$ cat src/rtl/uart_pkg.sv
// Shared UART definitions: frame state encoding and baud divisor helper.
// Used by both the transmitter and the receiver so their bit periods match.
package uart_pkg;

    typedef enum logic [2:0] {
        IDLE,
        START_BIT,
        DATA_BITS,
        PARITY_BIT,
        STOP_BIT
    } uart_state_t;

    // Truncating divide; the resulting small rate error is tolerated by the line.
    function automatic int unsigned bit_cycles(input int unsigned clock_freq,
                                               input int unsigned baud_rate);
        return clock_freq / baud_rate;
    endfunction

endpackage

$ cat src/rtl/uart_tx_if.sv
// Host-side byte handshake into the UART transmitter (valid/ready, one byte per transfer).
// The host drives data_in/valid; the transmitter drives ready.
interface uart_tx_if;
    logic [7:0] data_in;
    logic       valid;
    logic       ready;

    modport master (output data_in, output valid, input  ready);
    modport slave  (input  data_in, input  valid, output ready);
endinterface

$ cat src/rtl/uart_baud_gen.sv
// Bit-period timer: counts 0..BIT_CYCLES-1 while enabled, tick on the terminal count.
// Latency: tick asserts BIT_CYCLES cycles after clear; no backpressure (free-running when enabled).
module uart_baud_gen
    import uart_pkg::*;
#(
    parameter int unsigned CLOCK_FREQ = 12_000_000,
    parameter int unsigned BAUD_RATE  = 115_200
) (
    input  logic clk,
    input  logic n_rst,
    input  logic en_i,
    input  logic clear_i,
    output logic tick_o
);

    localparam int unsigned BIT_CYCLES = bit_cycles(CLOCK_FREQ, BAUD_RATE);
    localparam int unsigned CNT_W      = (BIT_CYCLES > 1) ? $clog2(BIT_CYCLES) : 1;
    localparam logic [CNT_W-1:0] CNT_MAX = CNT_W'(BIT_CYCLES - 1);

    logic [CNT_W-1:0] cnt_q, cnt_d;

    always_comb begin
        cnt_d = cnt_q;
        if (clear_i) begin
            cnt_d = '0;
        end else if (en_i) begin
            cnt_d = (cnt_q == CNT_MAX) ? '0 : cnt_q + 1'b1;
        end
    end

    assign tick_o = en_i && !clear_i && (cnt_q == CNT_MAX);

    always_ff @(posedge clk) begin
        if (!n_rst) begin
            cnt_q <= '0;
        end else begin
            cnt_q <= cnt_d;
        end
    end

endmodule

$ cat src/rtl/uart_tx.sv
// 8N1 UART transmitter (8E1/8O1 when UART_TX_PARITY_EN is defined), LSB first, registered tx.
// Latency: tx falls 1 cycle after handshake; ready is low for the whole frame and during reset.
module uart_tx
    import uart_pkg::*;
#(
    parameter int unsigned BAUD_RATE  = 115_200,
    parameter int unsigned CLOCK_FREQ = 12_000_000,
    parameter int unsigned PARITY_ODD = 0
) (
    input  logic      clk,
    input  logic      n_rst,
    uart_tx_if.slave  host,
    output logic      tx_o,
    output logic      busy_o
);

    if (PARITY_ODD > 1) begin : g_parity_odd_range
        $error("PARITY_ODD must be 0 (even) or 1 (odd)");
    end

    uart_state_t state_q, state_d;
    logic [7:0]  shift_q, shift_d;
    logic [2:0]  idx_q, idx_d;
    logic        tx_q, tx_d;
    logic        hs;
    logic        tick;
    logic        clear;

    assign host.ready = n_rst && (state_q == IDLE);
    assign hs         = host.valid && host.ready;
    assign tx_o       = tx_q;
    assign busy_o     = (state_q != IDLE);

    uart_baud_gen #(
        .CLOCK_FREQ (CLOCK_FREQ),
        .BAUD_RATE  (BAUD_RATE)
    ) u_baud_gen (
        .clk     (clk),
        .n_rst   (n_rst),
        .en_i    (busy_o),
        .clear_i (clear),
        .tick_o  (tick)
    );

`ifdef UART_TX_PARITY_EN
    localparam uart_state_t AFTER_DATA = PARITY_BIT;

    // The shift register is consumed as bits go out, so parity is captured up front.
    logic par_q;

    always_ff @(posedge clk) begin
        if (!n_rst) begin
            par_q <= 1'b0;
        end else if (hs) begin
            par_q <= ^host.data_in ^ PARITY_ODD[0];
        end
    end
`else
    localparam uart_state_t AFTER_DATA = STOP_BIT;
`endif

    always_comb begin
        state_d = state_q;
        shift_d = shift_q;
        idx_d   = idx_q;
        clear   = 1'b0;
        tx_d    = 1'b1;

        case (state_q)
            IDLE: begin
                if (hs) begin
                    shift_d = host.data_in;
                    idx_d   = 3'd0;
                    clear   = 1'b1;
                    state_d = START_BIT;
                end
            end
            START_BIT: begin
                if (tick) state_d = DATA_BITS;
            end
            DATA_BITS: begin
                if (tick) begin
                    shift_d = shift_q >> 1;
                    idx_d   = idx_q + 3'd1;
                    if (idx_q == 3'd7) state_d = AFTER_DATA;
                end
            end
            PARITY_BIT: begin
                if (tick) state_d = STOP_BIT;
            end
            STOP_BIT: begin
                if (tick) state_d = IDLE;
            end
            default: state_d = IDLE;
        endcase

        // Line level is derived from the next state so tx can be a plain flop.
        case (state_d)
            START_BIT: tx_d = 1'b0;
            DATA_BITS: tx_d = shift_d[0];
`ifdef UART_TX_PARITY_EN
            PARITY_BIT: tx_d = par_q;
`endif
            default:   tx_d = 1'b1;
        endcase
    end

    always_ff @(posedge clk) begin
        if (!n_rst) begin
            state_q <= IDLE;
            shift_q <= 8'd0;
            idx_q   <= 3'd0;
            tx_q    <= 1'b1;
        end else begin
            state_q <= state_d;
            shift_q <= shift_d;
            idx_q   <= idx_d;
            tx_q    <= tx_d;
        end
    end

endmodule

$ cat src/flat_wrapper.sv
// flat-port wrapper written by rule: the top's interface ports become plain ports
module uart_tx_flat import uart_pkg::*;
#(
    parameter int unsigned BAUD_RATE  = 115_200,
    parameter int unsigned CLOCK_FREQ = 12_000_000,
    parameter int unsigned PARITY_ODD = 0
)
  (clk, n_rst, tx_o, busy_o, host_data_in, host_valid, host_ready);
  uart_tx_if host_i ();
  input  logic clk;
  input  logic n_rst;
  output logic tx_o;
  output logic busy_o;
  input wire logic [$bits(host_i.data_in)-1:0] host_data_in;
  input wire logic [$bits(host_i.valid)-1:0] host_valid;
  output wire logic [$bits(host_i.ready)-1:0] host_ready;
  assign host_i.data_in = host_data_in;
  assign host_i.valid = host_valid;
  assign host_ready = host_i.ready;
  uart_tx #(.BAUD_RATE(BAUD_RATE), .CLOCK_FREQ(CLOCK_FREQ), .PARITY_ODD(PARITY_ODD)) u_core (.clk(clk), .n_rst(n_rst), .host(host_i), .tx_o(tx_o), .busy_o(busy_o));
endmodule
$ cat config.mk
export PLATFORM = asap7
export DESIGN_NAME = uart_tx_flat
export DESIGN_NICKNAME = d
export VERILOG_FILES = /design/src/rtl/uart_pkg.sv /design/src/rtl/uart_tx_if.sv /design/src/rtl/uart_baud_gen.sv /design/src/rtl/uart_tx.sv /design/src/flat_wrapper.sv
export SDC_FILE = /design/constraint.sdc
export NUM_CORES = 1
export LEC_CHECK = 0
export BUFFER_PORTS_ARGS = -buffer_cell BUFx2_ASAP7_75t_R
export CORE_AREA = 1 1 7.2 7.4
export CORNER = TC
export DETAILED_ROUTE_END_ITERATION = 6
export DIE_AREA = 0 0 8.2 8.4
export HOLD_SLACK_MARGIN = 15.0
export PLACE_DENSITY_LB_ADDON = 0.25
export SYNTH_ARGS = -nofsm -noshare
export SYNTH_HDL_FRONTEND = slang
export SYNTH_HIERARCHICAL = 1
export SYNTH_MINIMUM_KEEP_SIZE = 0
export SYNTH_SLANG_ARGS = --single-unit
$ cat constraint.sdc
# times in ps, capacitances in fF
create_clock -name clk -period 930 [get_ports clk]
set_input_delay 139.5 -clock clk [delete_from_list [all_inputs] [get_ports clk]]
set_output_delay 139.5 -clock clk [all_outputs]
set_load 2 [all_outputs]
==> results of run 1 <==
-- cells by family after synthesis --
group                     count (synthesis)  share of synthesized area [%]
DFF                                      22                           37.4
and+or+nand+nor                          49                           27.2
buffers and inverters                    31                           11.4
AOI/OAI and AO/OA                        37                           23.1
xor gates and xnor gates                  1                          0.934
-- layer usage --
| metal | GRT usage, % | up-vias | share of wire [%] | wire length, µm |
|---|---|---|---|---|
| M1 | - | 511 | - | - |
| M2 | 12.4 | 675 | 39 | 118 |
| M3 | 12.4 | 61 | 50 | 151 |
| M4 | 1.56 | 8 | 7.5 | 23 |
| M5 | 1.74 | 0 | 3.6 | 11 |
| M6 | 0 | 0 | 0 | 0 |
| M7 | 0 | - | 0 | 0 |
-- power by group --
part / switching (mW) / internal, mW / total (mW)
Clock: 0.00810 / 0.00339 / 0.0115
Combinational: 0.00391 / 0.00339 / 0.00731
Sequential: 0.00115 / 0.0291 / 0.0302
Total: 0.0132 / 0.0359 / 0.0490
-- layout make-up --
type                            instances  area, µm²
Inverter                               23       1.04
Clock buffer                            3      0.219
Tap cell                               46       1.34
Multi-Input combinational cell         87       8.81
Sequential cell                        22       6.42
Fill cell                             197       19.5
Timing Repair Buffer                   13      0.948
-- worst min path at each step --
stage                                  to  depth (start not counted)                       start
5_1_grt        u_core/u_baud_gen/cnt_q[2]                          2  u_core/u_baud_gen/cnt_q[2]
3_3_place_gp   u_core/u_baud_gen/cnt_q[2]                          2  u_core/u_baud_gen/cnt_q[2]
6_report       u_core/u_baud_gen/cnt_q[2]                          2  u_core/u_baud_gen/cnt_q[2]
3_5_place_dp   u_core/u_baud_gen/cnt_q[2]                          2  u_core/u_baud_gen/cnt_q[2]
2_1_floorplan  u_core/u_baud_gen/cnt_q[2]                          2  u_core/u_baud_gen/cnt_q[2]
4_1_cts        u_core/u_baud_gen/cnt_q[2]                          2  u_core/u_baud_gen/cnt_q[2]
-- placed cells by master, fill, tap and decap left out --
cell and instances:
OAI21x1_ASAP7_75t_R 2, AO32x1_ASAP7_75t_R 9, AND3x1_ASAP7_75t_R 11, AOI21x1_ASAP7_75t_R 1
INVx3_ASAP7_75t_R 1, XOR2x2_ASAP7_75t_R 1, DFFHQNx1_ASAP7_75t_R 22, AND5x1_ASAP7_75t_R 3
BUFx2_ASAP7_75t_R 16, OR3x1_ASAP7_75t_R 3, OA211x2_ASAP7_75t_R 5, AND4x1_ASAP7_75t_R 4
OR4x2_ASAP7_75t_R 2, AND2x2_ASAP7_75t_R 4, OR4x1_ASAP7_75t_R 2, AO21x1_ASAP7_75t_R 4
NOR2x1_ASAP7_75t_R 11, OA21x2_ASAP7_75t_R 16, AND4x2_ASAP7_75t_R 3, INVx1_ASAP7_75t_R 22
NAND2x1_ASAP7_75t_R 4, OR2x2_ASAP7_75t_R 1, NOR3x1_ASAP7_75t_R 1
-- synth_stat cells (all sizes together) --
cell type,n,share of area [%]
AND5,3,2.0
BUF,8,5.3
OAI21,2,1.4
AOI21,1,0.68
OA21,16,9.5
AND3,11,5.6
AND2,4,2.0
NOR2,11,5.6
NOR3,1,0.93
AO21,4,2.0
OR4,4,2.5
INV,23,6.0
OR2,1,0.51
OR3,3,1.5
XOR2,1,0.93
DFFHQN,22,37
OA211,5,3.4
NAND2,4,2.0
AO32,9,6.1
AND4,7,4.4
-- critical path: stages --
cell and delay [ps]:
BUFx2_ASAP7_75t_R 35, AND5x1_ASAP7_75t_R 49, INVx1_ASAP7_75t_R 18, AND4x1_ASAP7_75t_R 31, AND3x1_ASAP7_75t_R 43, INVx1_ASAP7_75t_R 28
OR4x2_ASAP7_75t_R 49, XOR2x2_ASAP7_75t_R 34, AND3x1_ASAP7_75t_R 24
-- registers in the layout, summed over array words and instances (netlist names) --
| name | flops |
|---|---|
| u_core/shift_q | 8 |
| u_core/state_q | 3 |
| u_core/u_baud_gen/cnt_q | 7 |
| u_core/tx_o | 1 |
| u_core/idx_q | 3 |
-- per-stage QoR --
stage | area [µm²] | power (mW)
final | 18.8 | 0.0490
after global routing | 18.8 | 0.0506
after CTS | 18.8 | 0.0494
after detailed placement | 18.5 | 0.0388
after global placement | 18.5 | 0.0386
after floorplan | 17.2 | 0.0379
==> flow_results.xml, run 1 <==
<?xml version="1.0" encoding="UTF-8"?>
<metrics>
  <group name="finish">
    <metric name="area_delta_synth_final" unit="%">9.25</metric>
    <metric name="antenna-diode-count" unit="">0</metric>
    <metric name="nets" unit="">161</metric>
    <metric name="final-instance-count-excl-fill" unit="">194</metric>
    <metric name="postLayoutCoreUtil" unit="%">49.1</metric>
    <metric name="post_route_cells_drive_above_1_share" unit="%">33.1</metric>
  </group>
  <group name="critical_path">
    <metric name="critical_path_required_time" unit="ps">965</metric>
    <metric name="crit_type" unit="">primary input to flip-flop</metric>
    <metric name="timing.critical_path.from_type" unit="">primary input</metric>
    <metric name="timing.critical_path.arrival" unit="ps">453</metric>
    <metric name="rrSetupSlack" unit="ps">548</metric>
    <metric name="endpoint" unit="">u_core/idx_q[1]</metric>
    <metric name="startpoint" unit="">n_rst</metric>
    <metric name="worst_setup_path_end_kind" unit="">flip-flop</metric>
    <metric name="r2r_cells" unit="">8</metric>
    <metric name="worst_r2r_endpoint" unit="">u_core/idx_q[1]</metric>
    <metric name="crit_path_max_fanout" unit="">19</metric>
    <metric name="r2r-start" unit="">u_core/state_q[0]</metric>
  </group>
  <group name="timing">
    <metric name="final.setup.worst_slack" unit="ps">512</metric>
    <metric name="rsz0062_at_grt" unit="">no</metric>
    <metric name="setup_viol" unit="">0</metric>
    <metric name="final.min_clock_period" unit="ps">418</metric>
    <metric name="clock.fmax" unit="GHz">2.39</metric>
    <metric name="max_slew.worst_pin.slew" unit="ps">102</metric>
    <metric name="hold-worst-slack" unit="ps">69.4</metric>
    <metric name="timing.max_slew.rel_slack" unit="%">68.1</metric>
    <metric name="clock_skew" unit="ps">3.77</metric>
    <metric name="slew_violations" unit="">0</metric>
    <metric name="finalSetupTns" unit="ps">0</metric>
    <metric name="hold_viol" unit="">0</metric>
    <metric name="final_min_period_over_clock_period" unit="%">45.0</metric>
  </group>
  <group name="pwr">
    <metric name="p_leak" unit="nW">16.1</metric>
    <metric name="vdd_ir_drop_max" unit="V">0.000645</metric>
    <metric name="cellPowerDensity" unit="nW/µm²">2610</metric>
  </group>
  <group name="floorplanning">
    <metric name="die_height" unit="µm">8.40</metric>
    <metric name="floorplan.core_area" unit="µm²">38.2</metric>
    <metric name="num_rows" unit="">23</metric>
    <metric name="die_footprint" unit="µm²">68.9</metric>
    <metric name="initial_core_utilization" unit="%">44.9</metric>
    <metric name="i_o_pins" unit="">14</metric>
    <metric name="die_w" unit="µm">8.20</metric>
  </group>
  <group name="placed_design">
    <metric name="hpwlAfterDp" unit="µm">226</metric>
    <metric name="placed_cells_incl_taps" unit="">191</metric>
    <metric name="preCtsSetupSlack" unit="ps">458</metric>
    <metric name="portBuffers" unit="">13</metric>
    <metric name="globalplace.congestion" unit="">0.485</metric>
  </group>
  <group name="detailed_routing">
    <metric name="drt-initial-drc-count" unit="">75</metric>
    <metric name="postRouteWirelength" unit="µm">305</metric>
    <metric name="avgRoutedWirePerCell" unit="µm">1.57</metric>
    <metric name="dr_total_vias" unit="">1255</metric>
    <metric name="drc_errors" unit="">0</metric>
    <metric name="detailedRoute.firstPassIterationCount" unit="">3</metric>
    <metric name="ant_nets" unit="">0</metric>
    <metric name="detail_route.vias_per_cell" unit="">6.47</metric>
  </group>
  <group name="global_routing">
    <metric name="grt_max_degree" unit="">20</metric>
    <metric name="grt-ovfl-total" unit="">0</metric>
    <metric name="first_global_vias" unit="">1181</metric>
    <metric name="grt_pass1_wl" unit="µm">520</metric>
    <metric name="groute.usage.overall" unit="%">5.80</metric>
  </group>
  <group name="logic_synthesis">
    <metric name="syn_nets" unit="">151</metric>
    <metric name="synth.cell_area" unit="µm²">17.2</metric>
    <metric name="synth_sequential_area_ratio" unit="%">37.4</metric>
    <metric name="yosys_warnings" unit="">34</metric>
    <metric name="post_synth_num_cell_types" unit="">25</metric>
    <metric name="postSynthRegisterBits" unit="">22</metric>
    <metric name="synth_cells" unit="">140</metric>
    <metric name="average_cell_area_after_synthesis" unit="µm²">0.123</metric>
  </group>
  <group name="clock_tree">
    <metric name="cts.sinks" unit="">22</metric>
    <metric name="cts_setup_buffers" unit="">0</metric>
    <metric name="clkSlewWorstSetupHoldPaths" unit="ps">36</metric>
    <metric name="later_pin_clock_latency_in_the_skew_report" unit="ps">46</metric>
    <metric name="cts_tree" unit="">built</metric>
    <metric name="cts-htree-levels" unit="">1</metric>
    <metric name="cts_hold_buf" unit="">0</metric>
    <metric name="cts_resized" unit="">0</metric>
    <metric name="cts_max_path_bufs" unit="">2</metric>
    <metric name="cts_root_buf" unit="">BUFx2_ASAP7_75t_R</metric>
    <metric name="cts_inserted_buffers" unit="">3</metric>
  </group>
  <group name="status">
    <metric name="status" unit="">completed</metric>
  </group>
  <group name="run">
    <metric name="drv_cap" unit="">0</metric>
  </group>
  <group name="worst_hold_path">
    <metric name="hold_path_class" unit="">flip-flop to flip-flop</metric>
  </group>
</metrics>
Power figures use the tool's default switching activity.
==> inputs of run 2 (changes only) <==
Clock period 930 ps to 350 ps, I/O delays scaled along.
==> run 2 against run 1 <==
Against the previous run: die area unchanged; sequential share of layout area decreased by 1.4 points; clock skew about the same; clock power increased to 2.6 times the previous value; first-iteration DRC count decreased by 67%; clock-buffer cell count unchanged; cell count increased by 4.6%; sequential cell count unchanged; global-route usage decreased by 0.42 points; sequential power increased to 2.6 times the previous value; utilization increased by 2.2 points; critical path type is now flip-flop to flip-flop; largest power group unchanged; highest routed layer unchanged.
==> flow_results.xml, run 2 (synthesized netlist as in run 1, its figures left out) <==
<?xml version="1.0" encoding="UTF-8"?>
<metrics>
  <group name="global_routing">
    <metric name="grt_pass1_wl" unit="µm">484</metric>
    <metric name="grt_max_degree" unit="">19</metric>
    <metric name="groute.usage.overall" unit="%">5.39</metric>
    <metric name="first_global_vias" unit="">1131</metric>
    <metric name="grt-ovfl-total" unit="">0</metric>
  </group>
  <group name="pwr">
    <metric name="p_leak" unit="nW">17.5</metric>
    <metric name="cellPowerDensity" unit="nW/µm²">6750</metric>
    <metric name="vdd_ir_drop_max" unit="V">0.00187</metric>
  </group>
  <group name="timing">
    <metric name="slew_violations" unit="">0</metric>
    <metric name="setup_viol" unit="">0</metric>
    <metric name="timing.max_slew.rel_slack" unit="%">78.6</metric>
    <metric name="rsz0062_at_grt" unit="">no</metric>
    <metric name="finalSetupTns" unit="ps">0</metric>
    <metric name="clock.fmax" unit="GHz">3.12</metric>
    <metric name="max_slew.worst_pin.slew" unit="ps">68.6</metric>
    <metric name="hold-worst-slack" unit="ps">46.2</metric>
    <metric name="hold_viol" unit="">0</metric>
    <metric name="clock_skew" unit="ps">3.76</metric>
    <metric name="final_min_period_over_clock_period" unit="%">91.4</metric>
    <metric name="final.min_clock_period" unit="ps">320</metric>
  </group>
  <group name="detailed_routing">
    <metric name="ant_nets" unit="">0</metric>
    <metric name="drc_errors" unit="">0</metric>
    <metric name="dr_total_vias" unit="">1284</metric>
    <metric name="detail_route.vias_per_cell" unit="">6.33</metric>
    <metric name="drt-initial-drc-count" unit="">25</metric>
    <metric name="routed-wl-m4" unit="µm">24</metric>
    <metric name="avgRoutedWirePerCell" unit="µm">1.41</metric>
    <metric name="detailedRoute.firstPassIterationCount" unit="">4</metric>
    <metric name="wl_m2" unit="µm">125</metric>
    <metric name="postRouteWirelength" unit="µm">287</metric>
    <metric name="m3_length" unit="µm">131</metric>
  </group>
  <group name="clock_tree">
    <metric name="later_pin_clock_latency_in_the_skew_report" unit="ps">46</metric>
    <metric name="cts_max_path_bufs" unit="">2</metric>
    <metric name="cts_hold_buf" unit="">0</metric>
    <metric name="clkSlewWorstSetupHoldPaths" unit="ps">35</metric>
    <metric name="cts.sinks" unit="">22</metric>
    <metric name="cts-htree-levels" unit="">1</metric>
    <metric name="cts_root_buf" unit="">BUFx2_ASAP7_75t_R</metric>
    <metric name="cts_inserted_buffers" unit="">3</metric>
    <metric name="cts_resized" unit="">0</metric>
    <metric name="cts_setup_buffers" unit="">0</metric>
    <metric name="cts_tree" unit="">built</metric>
  </group>
  <group name="finish">
    <metric name="mostFrequentLayoutCell" unit="">DFFHQNx1_ASAP7_75t_R</metric>
    <metric name="most-common-layout-cells" unit="">DFFHQNx1_ASAP7_75t_R, INVx1_ASAP7_75t_R, BUFx2_ASAP7_75t_R, OA21x2_ASAP7_75t_R, NOR2x1_ASAP7_75t_R</metric>
    <metric name="final_cell_area" unit="µm²">19.6</metric>
    <metric name="post_route_cells_drive_above_1_share" unit="%">38.9</metric>
    <metric name="reg_top3" unit="">u_core/shift_q: 8 flops, u_core/u_baud_gen/cnt_q: 7 flops</metric>
    <metric name="largest_reg_flops" unit="">8</metric>
    <metric name="multiInputGateArea" unit="µm²">8.84</metric>
    <metric name="antenna-diode-count" unit="">0</metric>
    <metric name="layout.filler_cells" unit="">197</metric>
    <metric name="seqCellArea" unit="µm²">6.42</metric>
    <metric name="nets" unit="">170</metric>
    <metric name="top_register_by_number_of_flip_flops" unit="">u_core/shift_q</metric>
    <metric name="area_delta_synth_final" unit="%">14.1</metric>
  </group>
  <group name="placed_design">
    <metric name="portBuffers" unit="">13</metric>
    <metric name="globalplace.congestion" unit="">0.474</metric>
    <metric name="hpwlAfterDp" unit="µm">216</metric>
    <metric name="dpl-instance-area" unit="µm²">19.4</metric>
  </group>
  <group name="critical_path">
    <metric name="crit_type" unit="">flip-flop to flip-flop</metric>
    <metric name="timing.critical_path.arrival" unit="ps">358</metric>
    <metric name="r2r-start" unit="">u_core/state_q[2]</metric>
    <metric name="critical_path_required_time" unit="ps">388</metric>
    <metric name="r2r_cells" unit="">8</metric>
    <metric name="worst_setup_path_end_kind" unit="">flip-flop</metric>
    <metric name="crit_path_max_fanout" unit="">7</metric>
    <metric name="startpoint" unit="">u_core/state_q[2]</metric>
    <metric name="timing.critical_path.from_type" unit="">flip-flop</metric>
  </group>
  <group name="floorplanning">
    <metric name="die_height" unit="µm">8.40</metric>
    <metric name="num_rows" unit="">23</metric>
    <metric name="die_w" unit="µm">8.20</metric>
    <metric name="die_footprint" unit="µm²">68.9</metric>
    <metric name="floorplan.core_area" unit="µm²">38.2</metric>
    <metric name="i_o_pins" unit="">14</metric>
    <metric name="initial_core_utilization" unit="%">44.9</metric>
  </group>
  <group name="run">
    <metric name="drv_cap" unit="">0</metric>
  </group>
  <group name="worst_hold_path">
    <metric name="hold_path_class" unit="">primary input to flip-flop</metric>
    <metric name="hp-start" unit="">host_data_in[2]</metric>
    <metric name="worstHoldPathCells" unit="">3</metric>
  </group>
  <group name="status">
    <metric name="status" unit="">completed</metric>
  </group>
</metrics>
## run 2: cell type report
type,count,share of cell area [%]
Clock buffer,3,1.12
Inverter,23,5.36
Multi-Input combinational cell,87,45.1
Sequential cell,22,32.7
Tap cell,46,6.85
Timing Repair Buffer,22,8.85
## run 2: worst max-delay path, stage by stage, from the launching register on
cell and delay (ps):
DFFHQNx1_ASAP7_75t_R 70, AND5x1_ASAP7_75t_R 32, INVx1_ASAP7_75t_R 11, AND4x1_ASAP7_75t_R 31, AND3x2_ASAP7_75t_R 39, INVx1_ASAP7_75t_R 22
OR4x2_ASAP7_75t_R 48, XOR2x2_ASAP7_75t_R 34, AND3x1_ASAP7_75t_R 24
## run 2: path summary, 6_finish.rpt
| path | to | slack (ps) |
|---|---|---|
| min | u_core/shift_q[2] | 46 |
| max reg2reg | u_core/idx_q[1] | 30 |
| min reg2reg | u_core/u_baud_gen/cnt_q[2] | 71 |
| max | u_core/idx_q[1] | 30 |
## run 2: layer usage
layer	track usage (%)	share of wire [%]
M2	13.3	44
M4	1.68	8.4
M6	0	0
M3	9.89	46
M7	0	0
M5	1.42	2.1
## run 2: power breakdown
group / total, mW / switching, mW / internal [mW] / leakage [nW]
registers: 0.0793 / 0.00200 / 0.0773 / 4.86
clock network: 0.0299 / 0.0209 / 0.00900 / 0.205
logic: 0.0230 / 0.0117 / 0.0113 / 12.5
## run 2: per-stage QoR
stage	setup slack (ps)	cells	power [mW]	util (%)
6_report	30.0	203	0.132	51.3
2_1_floorplan	4.07	140	0.101	-
3_5_place_dp	22.7	200	0.106	50.7
3_3_place_gp	24.8	200	0.106	50.7
5_1_grt	23.8	203	0.136	51.3
4_1_cts	31.2	203	0.133	51.3
==> inputs of run 3 (changes only) <==
Settings changed: CTS_BUF_LIST from default to BUFx8_ASAP7_75t_R.
==> run 3 against run 2 <==
Against the previous run: critical path depth unchanged; register-to-register slack better by 3 ps; critical endpoint unchanged; non-clock buffer count unchanged; combinational power about the same; global-route usage up 0.054 points; critical path type unchanged.
==> flow_results.xml, run 3 (synthesized netlist as in run 1, its figures left out) <==
<?xml version="1.0" encoding="UTF-8"?>
<metrics>
  <group name="global_routing">
    <metric name="grt-ovfl-total" unit="">0</metric>
    <metric name="first_global_vias" unit="">1137</metric>
    <metric name="groute.usage.overall" unit="%">5.44</metric>
    <metric name="grt_pass1_wl" unit="µm">485</metric>
    <metric name="grt_max_degree" unit="">19</metric>
  </group>
  <group name="critical_path">
    <metric name="worst_setup_path_end_kind" unit="">flip-flop</metric>
    <metric name="timing.critical_path.slowest_stage_cell" unit="">DFFHQNx1_ASAP7_75t_R</metric>
    <metric name="crit_type" unit="">flip-flop to flip-flop</metric>
    <metric name="critical_path_required_time" unit="ps">384</metric>
    <metric name="timing.critical_path.max_delay_family" unit="">simple AND/OR/NAND/NOR gates</metric>
    <metric name="worstPathBufferInverterCount" unit="">2</metric>
    <metric name="crit_path_cell_trace" unit="">AND5x1 &gt; INVx1 &gt; AND4x1 &gt; AND3x2 &gt; INVx1 &gt; OR4x2 &gt; XOR2x2 &gt; AND3x1</metric>
    <metric name="timing.critical_path.from_type" unit="">flip-flop</metric>
    <metric name="worst_path_largest_cell_delay" unit="ps">64</metric>
    <metric name="crit_path_max_fanout" unit="">7</metric>
    <metric name="timing.critical_path.arrival" unit="ps">351</metric>
    <metric name="worst_path_most_repeated_cell" unit="">INVx1_ASAP7_75t_R</metric>
  </group>
  <group name="detailed_routing">
    <metric name="detailedRoute.firstPassIterationCount" unit="">4</metric>
    <metric name="drc_errors" unit="">0</metric>
    <metric name="wl_m2" unit="µm">127</metric>
    <metric name="avgRoutedWirePerCell" unit="µm">1.43</metric>
    <metric name="dr_total_vias" unit="">1299</metric>
    <metric name="m3_length" unit="µm">132</metric>
    <metric name="drt-initial-drc-count" unit="">36</metric>
    <metric name="route.top_layer_used" unit="">M5</metric>
    <metric name="routed-wl-m4" unit="µm">24</metric>
    <metric name="postRouteWirelength" unit="µm">291</metric>
    <metric name="ant_nets" unit="">0</metric>
    <metric name="detail_route.vias_per_cell" unit="">6.40</metric>
  </group>
  <group name="timing">
    <metric name="hold_viol" unit="">0</metric>
    <metric name="finalSetupTns" unit="ps">0</metric>
    <metric name="slew_violations" unit="">0</metric>
    <metric name="hold-worst-slack" unit="ps">54.1</metric>
    <metric name="final.setup.worst_slack" unit="ps">33.4</metric>
    <metric name="clock_skew" unit="ps">1.69</metric>
    <metric name="final_min_period_over_clock_period" unit="%">90.5</metric>
    <metric name="rsz0062_at_grt" unit="">no</metric>
    <metric name="max_slew.worst_pin.slew" unit="ps">67.4</metric>
    <metric name="clock.fmax" unit="GHz">3.16</metric>
    <metric name="timing.max_slew.rel_slack" unit="%">78.9</metric>
    <metric name="setup_viol" unit="">0</metric>
    <metric name="final.min_clock_period" unit="ps">317</metric>
  </group>
  <group name="finish">
    <metric name="area_delta_synth_final" unit="%">15.9</metric>
    <metric name="antenna-diode-count" unit="">0</metric>
    <metric name="nets" unit="">170</metric>
    <metric name="post_route_cells_drive_above_1_share" unit="%">38.9</metric>
    <metric name="layout.filler_cells" unit="">199</metric>
    <metric name="largest_reg_flops" unit="">8</metric>
    <metric name="reg_top3" unit="">u_core/shift_q: 8 flops, u_core/u_baud_gen/cnt_q: 7 flops</metric>
    <metric name="postLayoutCoreUtil" unit="%">52.1</metric>
    <metric name="top_register_by_number_of_flip_flops" unit="">u_core/shift_q</metric>
    <metric name="mostFrequentLayoutCell" unit="">DFFHQNx1_ASAP7_75t_R</metric>
    <metric name="most-common-layout-cells" unit="">DFFHQNx1_ASAP7_75t_R, INVx1_ASAP7_75t_R, OA21x2_ASAP7_75t_R</metric>
  </group>
  <group name="clock_tree">
    <metric name="cts_setup_buffers" unit="">0</metric>
    <metric name="cts_tree" unit="">built</metric>
    <metric name="cts_max_path_bufs" unit="">2</metric>
    <metric name="cts.sinks" unit="">22</metric>
    <metric name="cts_inserted_buffers" unit="">3</metric>
    <metric name="later_pin_clock_latency_in_the_skew_report" unit="ps">45</metric>
    <metric name="cts_root_buf" unit="">BUFx8_ASAP7_75t_R</metric>
    <metric name="clkSlewWorstSetupHoldPaths" unit="ps">15</metric>
    <metric name="cts_resized" unit="">0</metric>
    <metric name="cts_hold_buf" unit="">0</metric>
    <metric name="cts-htree-levels" unit="">1</metric>
  </group>
  <group name="worst_hold_path">
    <metric name="hold_path_class" unit="">primary input to flip-flop</metric>
  </group>
  <group name="floorplanning">
    <metric name="floorplan.core_area" unit="µm²">38.2</metric>
    <metric name="die_footprint" unit="µm²">68.9</metric>
    <metric name="initial_core_utilization" unit="%">44.9</metric>
    <metric name="die_w" unit="µm">8.20</metric>
    <metric name="i_o_pins" unit="">14</metric>
    <metric name="die_height" unit="µm">8.40</metric>
    <metric name="num_rows" unit="">23</metric>
  </group>
  <group name="placed_design">
    <metric name="preCtsSetupSlack" unit="ps">22.7</metric>
    <metric name="portBuffers" unit="">13</metric>
    <metric name="globalplace.congestion" unit="">0.474</metric>
    <metric name="hpwlAfterDp" unit="µm">216</metric>
  </group>
  <group name="pwr">
    <metric name="sw_frac_of_total" unit="%">23.0</metric>
    <metric name="power" unit="µW">154</metric>
    <metric name="clkPwrFrac" unit="%">33.1</metric>
    <metric name="internal_power" unit="µW">119</metric>
    <metric name="vdd_ir_drop_max" unit="V">0.00241</metric>
    <metric name="pwr-share-seq" unit="%">52.0</metric>
    <metric name="share_comb_of_total_power" unit="%">14.9</metric>
    <metric name="switching_power" unit="µW">35.6</metric>
    <metric name="p_leak" unit="nW">18.0</metric>
    <metric name="cellPowerDensity" unit="nW/µm²">7760</metric>
  </group>
  <group name="run">
    <metric name="drv_cap" unit="">0</metric>
  </group>
  <group name="status">
    <metric name="status" unit="">completed</metric>
  </group>
</metrics>
## run 3: cell types whose count changed in the layout (fill, tap and decap cells not counted)
cell,change
BUFx2_ASAP7_75t_R,-3
BUFx8_ASAP7_75t_R,+3
## run 3: routing by layer
layer / up-vias / track usage (%)
M1: 529 / -
M2: 687 / 13.3
M3: 75 / 10.0
M4: 8 / 1.68
M5: 0 / 1.61
M6: 0 / 0
M7: - / 0
## run 3: final cells by class
type,count,area (µm²),share of cell area (%)
sequential,22,6.42,32.2
multi-input combinational,87,8.84,44.4
inverter,23,1.05,5.27
timing repair buffer,22,1.74,8.72
clock buffer,3,0.525,2.64
tap,46,1.34,6.74
## run 3: worst reg2reg max path, stage delays in order (launching register included)
cell and delay, ps:
DFFHQNx1_ASAP7_75t_R 64, AND5x1_ASAP7_75t_R 32, INVx1_ASAP7_75t_R 12, AND4x1_ASAP7_75t_R 31
AND3x2_ASAP7_75t_R 39, INVx1_ASAP7_75t_R 23, OR4x2_ASAP7_75t_R 48, XOR2x2_ASAP7_75t_R 34
AND3x1_ASAP7_75t_R 24
## run 3: power by group through the flow
stage          Sequential, mW  Combinational, mW  Clock, mW
6_report               0.0803             0.0231     0.0511
3_5_place_dp           0.0826             0.0232          0
5_1_grt                0.0803             0.0243     0.0536
2_1_floorplan          0.0823             0.0185          0
3_3_place_gp           0.0826             0.0230          0
4_1_cts                0.0803             0.0232     0.0517
## run 3: final timing paths
path	to	depth (start not counted)	startpoint	slack (ps)
min	u_core/shift_q[3]	3	host_data_in[3]	54
max	u_core/idx_q[1]	8	u_core/state_q[2]	33
max reg2reg	u_core/idx_q[1]	8	u_core/state_q[2]	33
min reg2reg	u_core/u_baud_gen/cnt_q[2]	2	u_core/u_baud_gen/cnt_q[2]	73
## run 3: metrics by stage
| step | area [µm²] | cells |
|---|---|---|
| after floorplan | 17.2 | 140 |
| after global placement | 19.4 | 200 |
| after detailed placement | 19.4 | 200 |
| after CTS | 19.9 | 203 |
| after global routing | 19.9 | 203 |
| final | 19.9 | 203 |
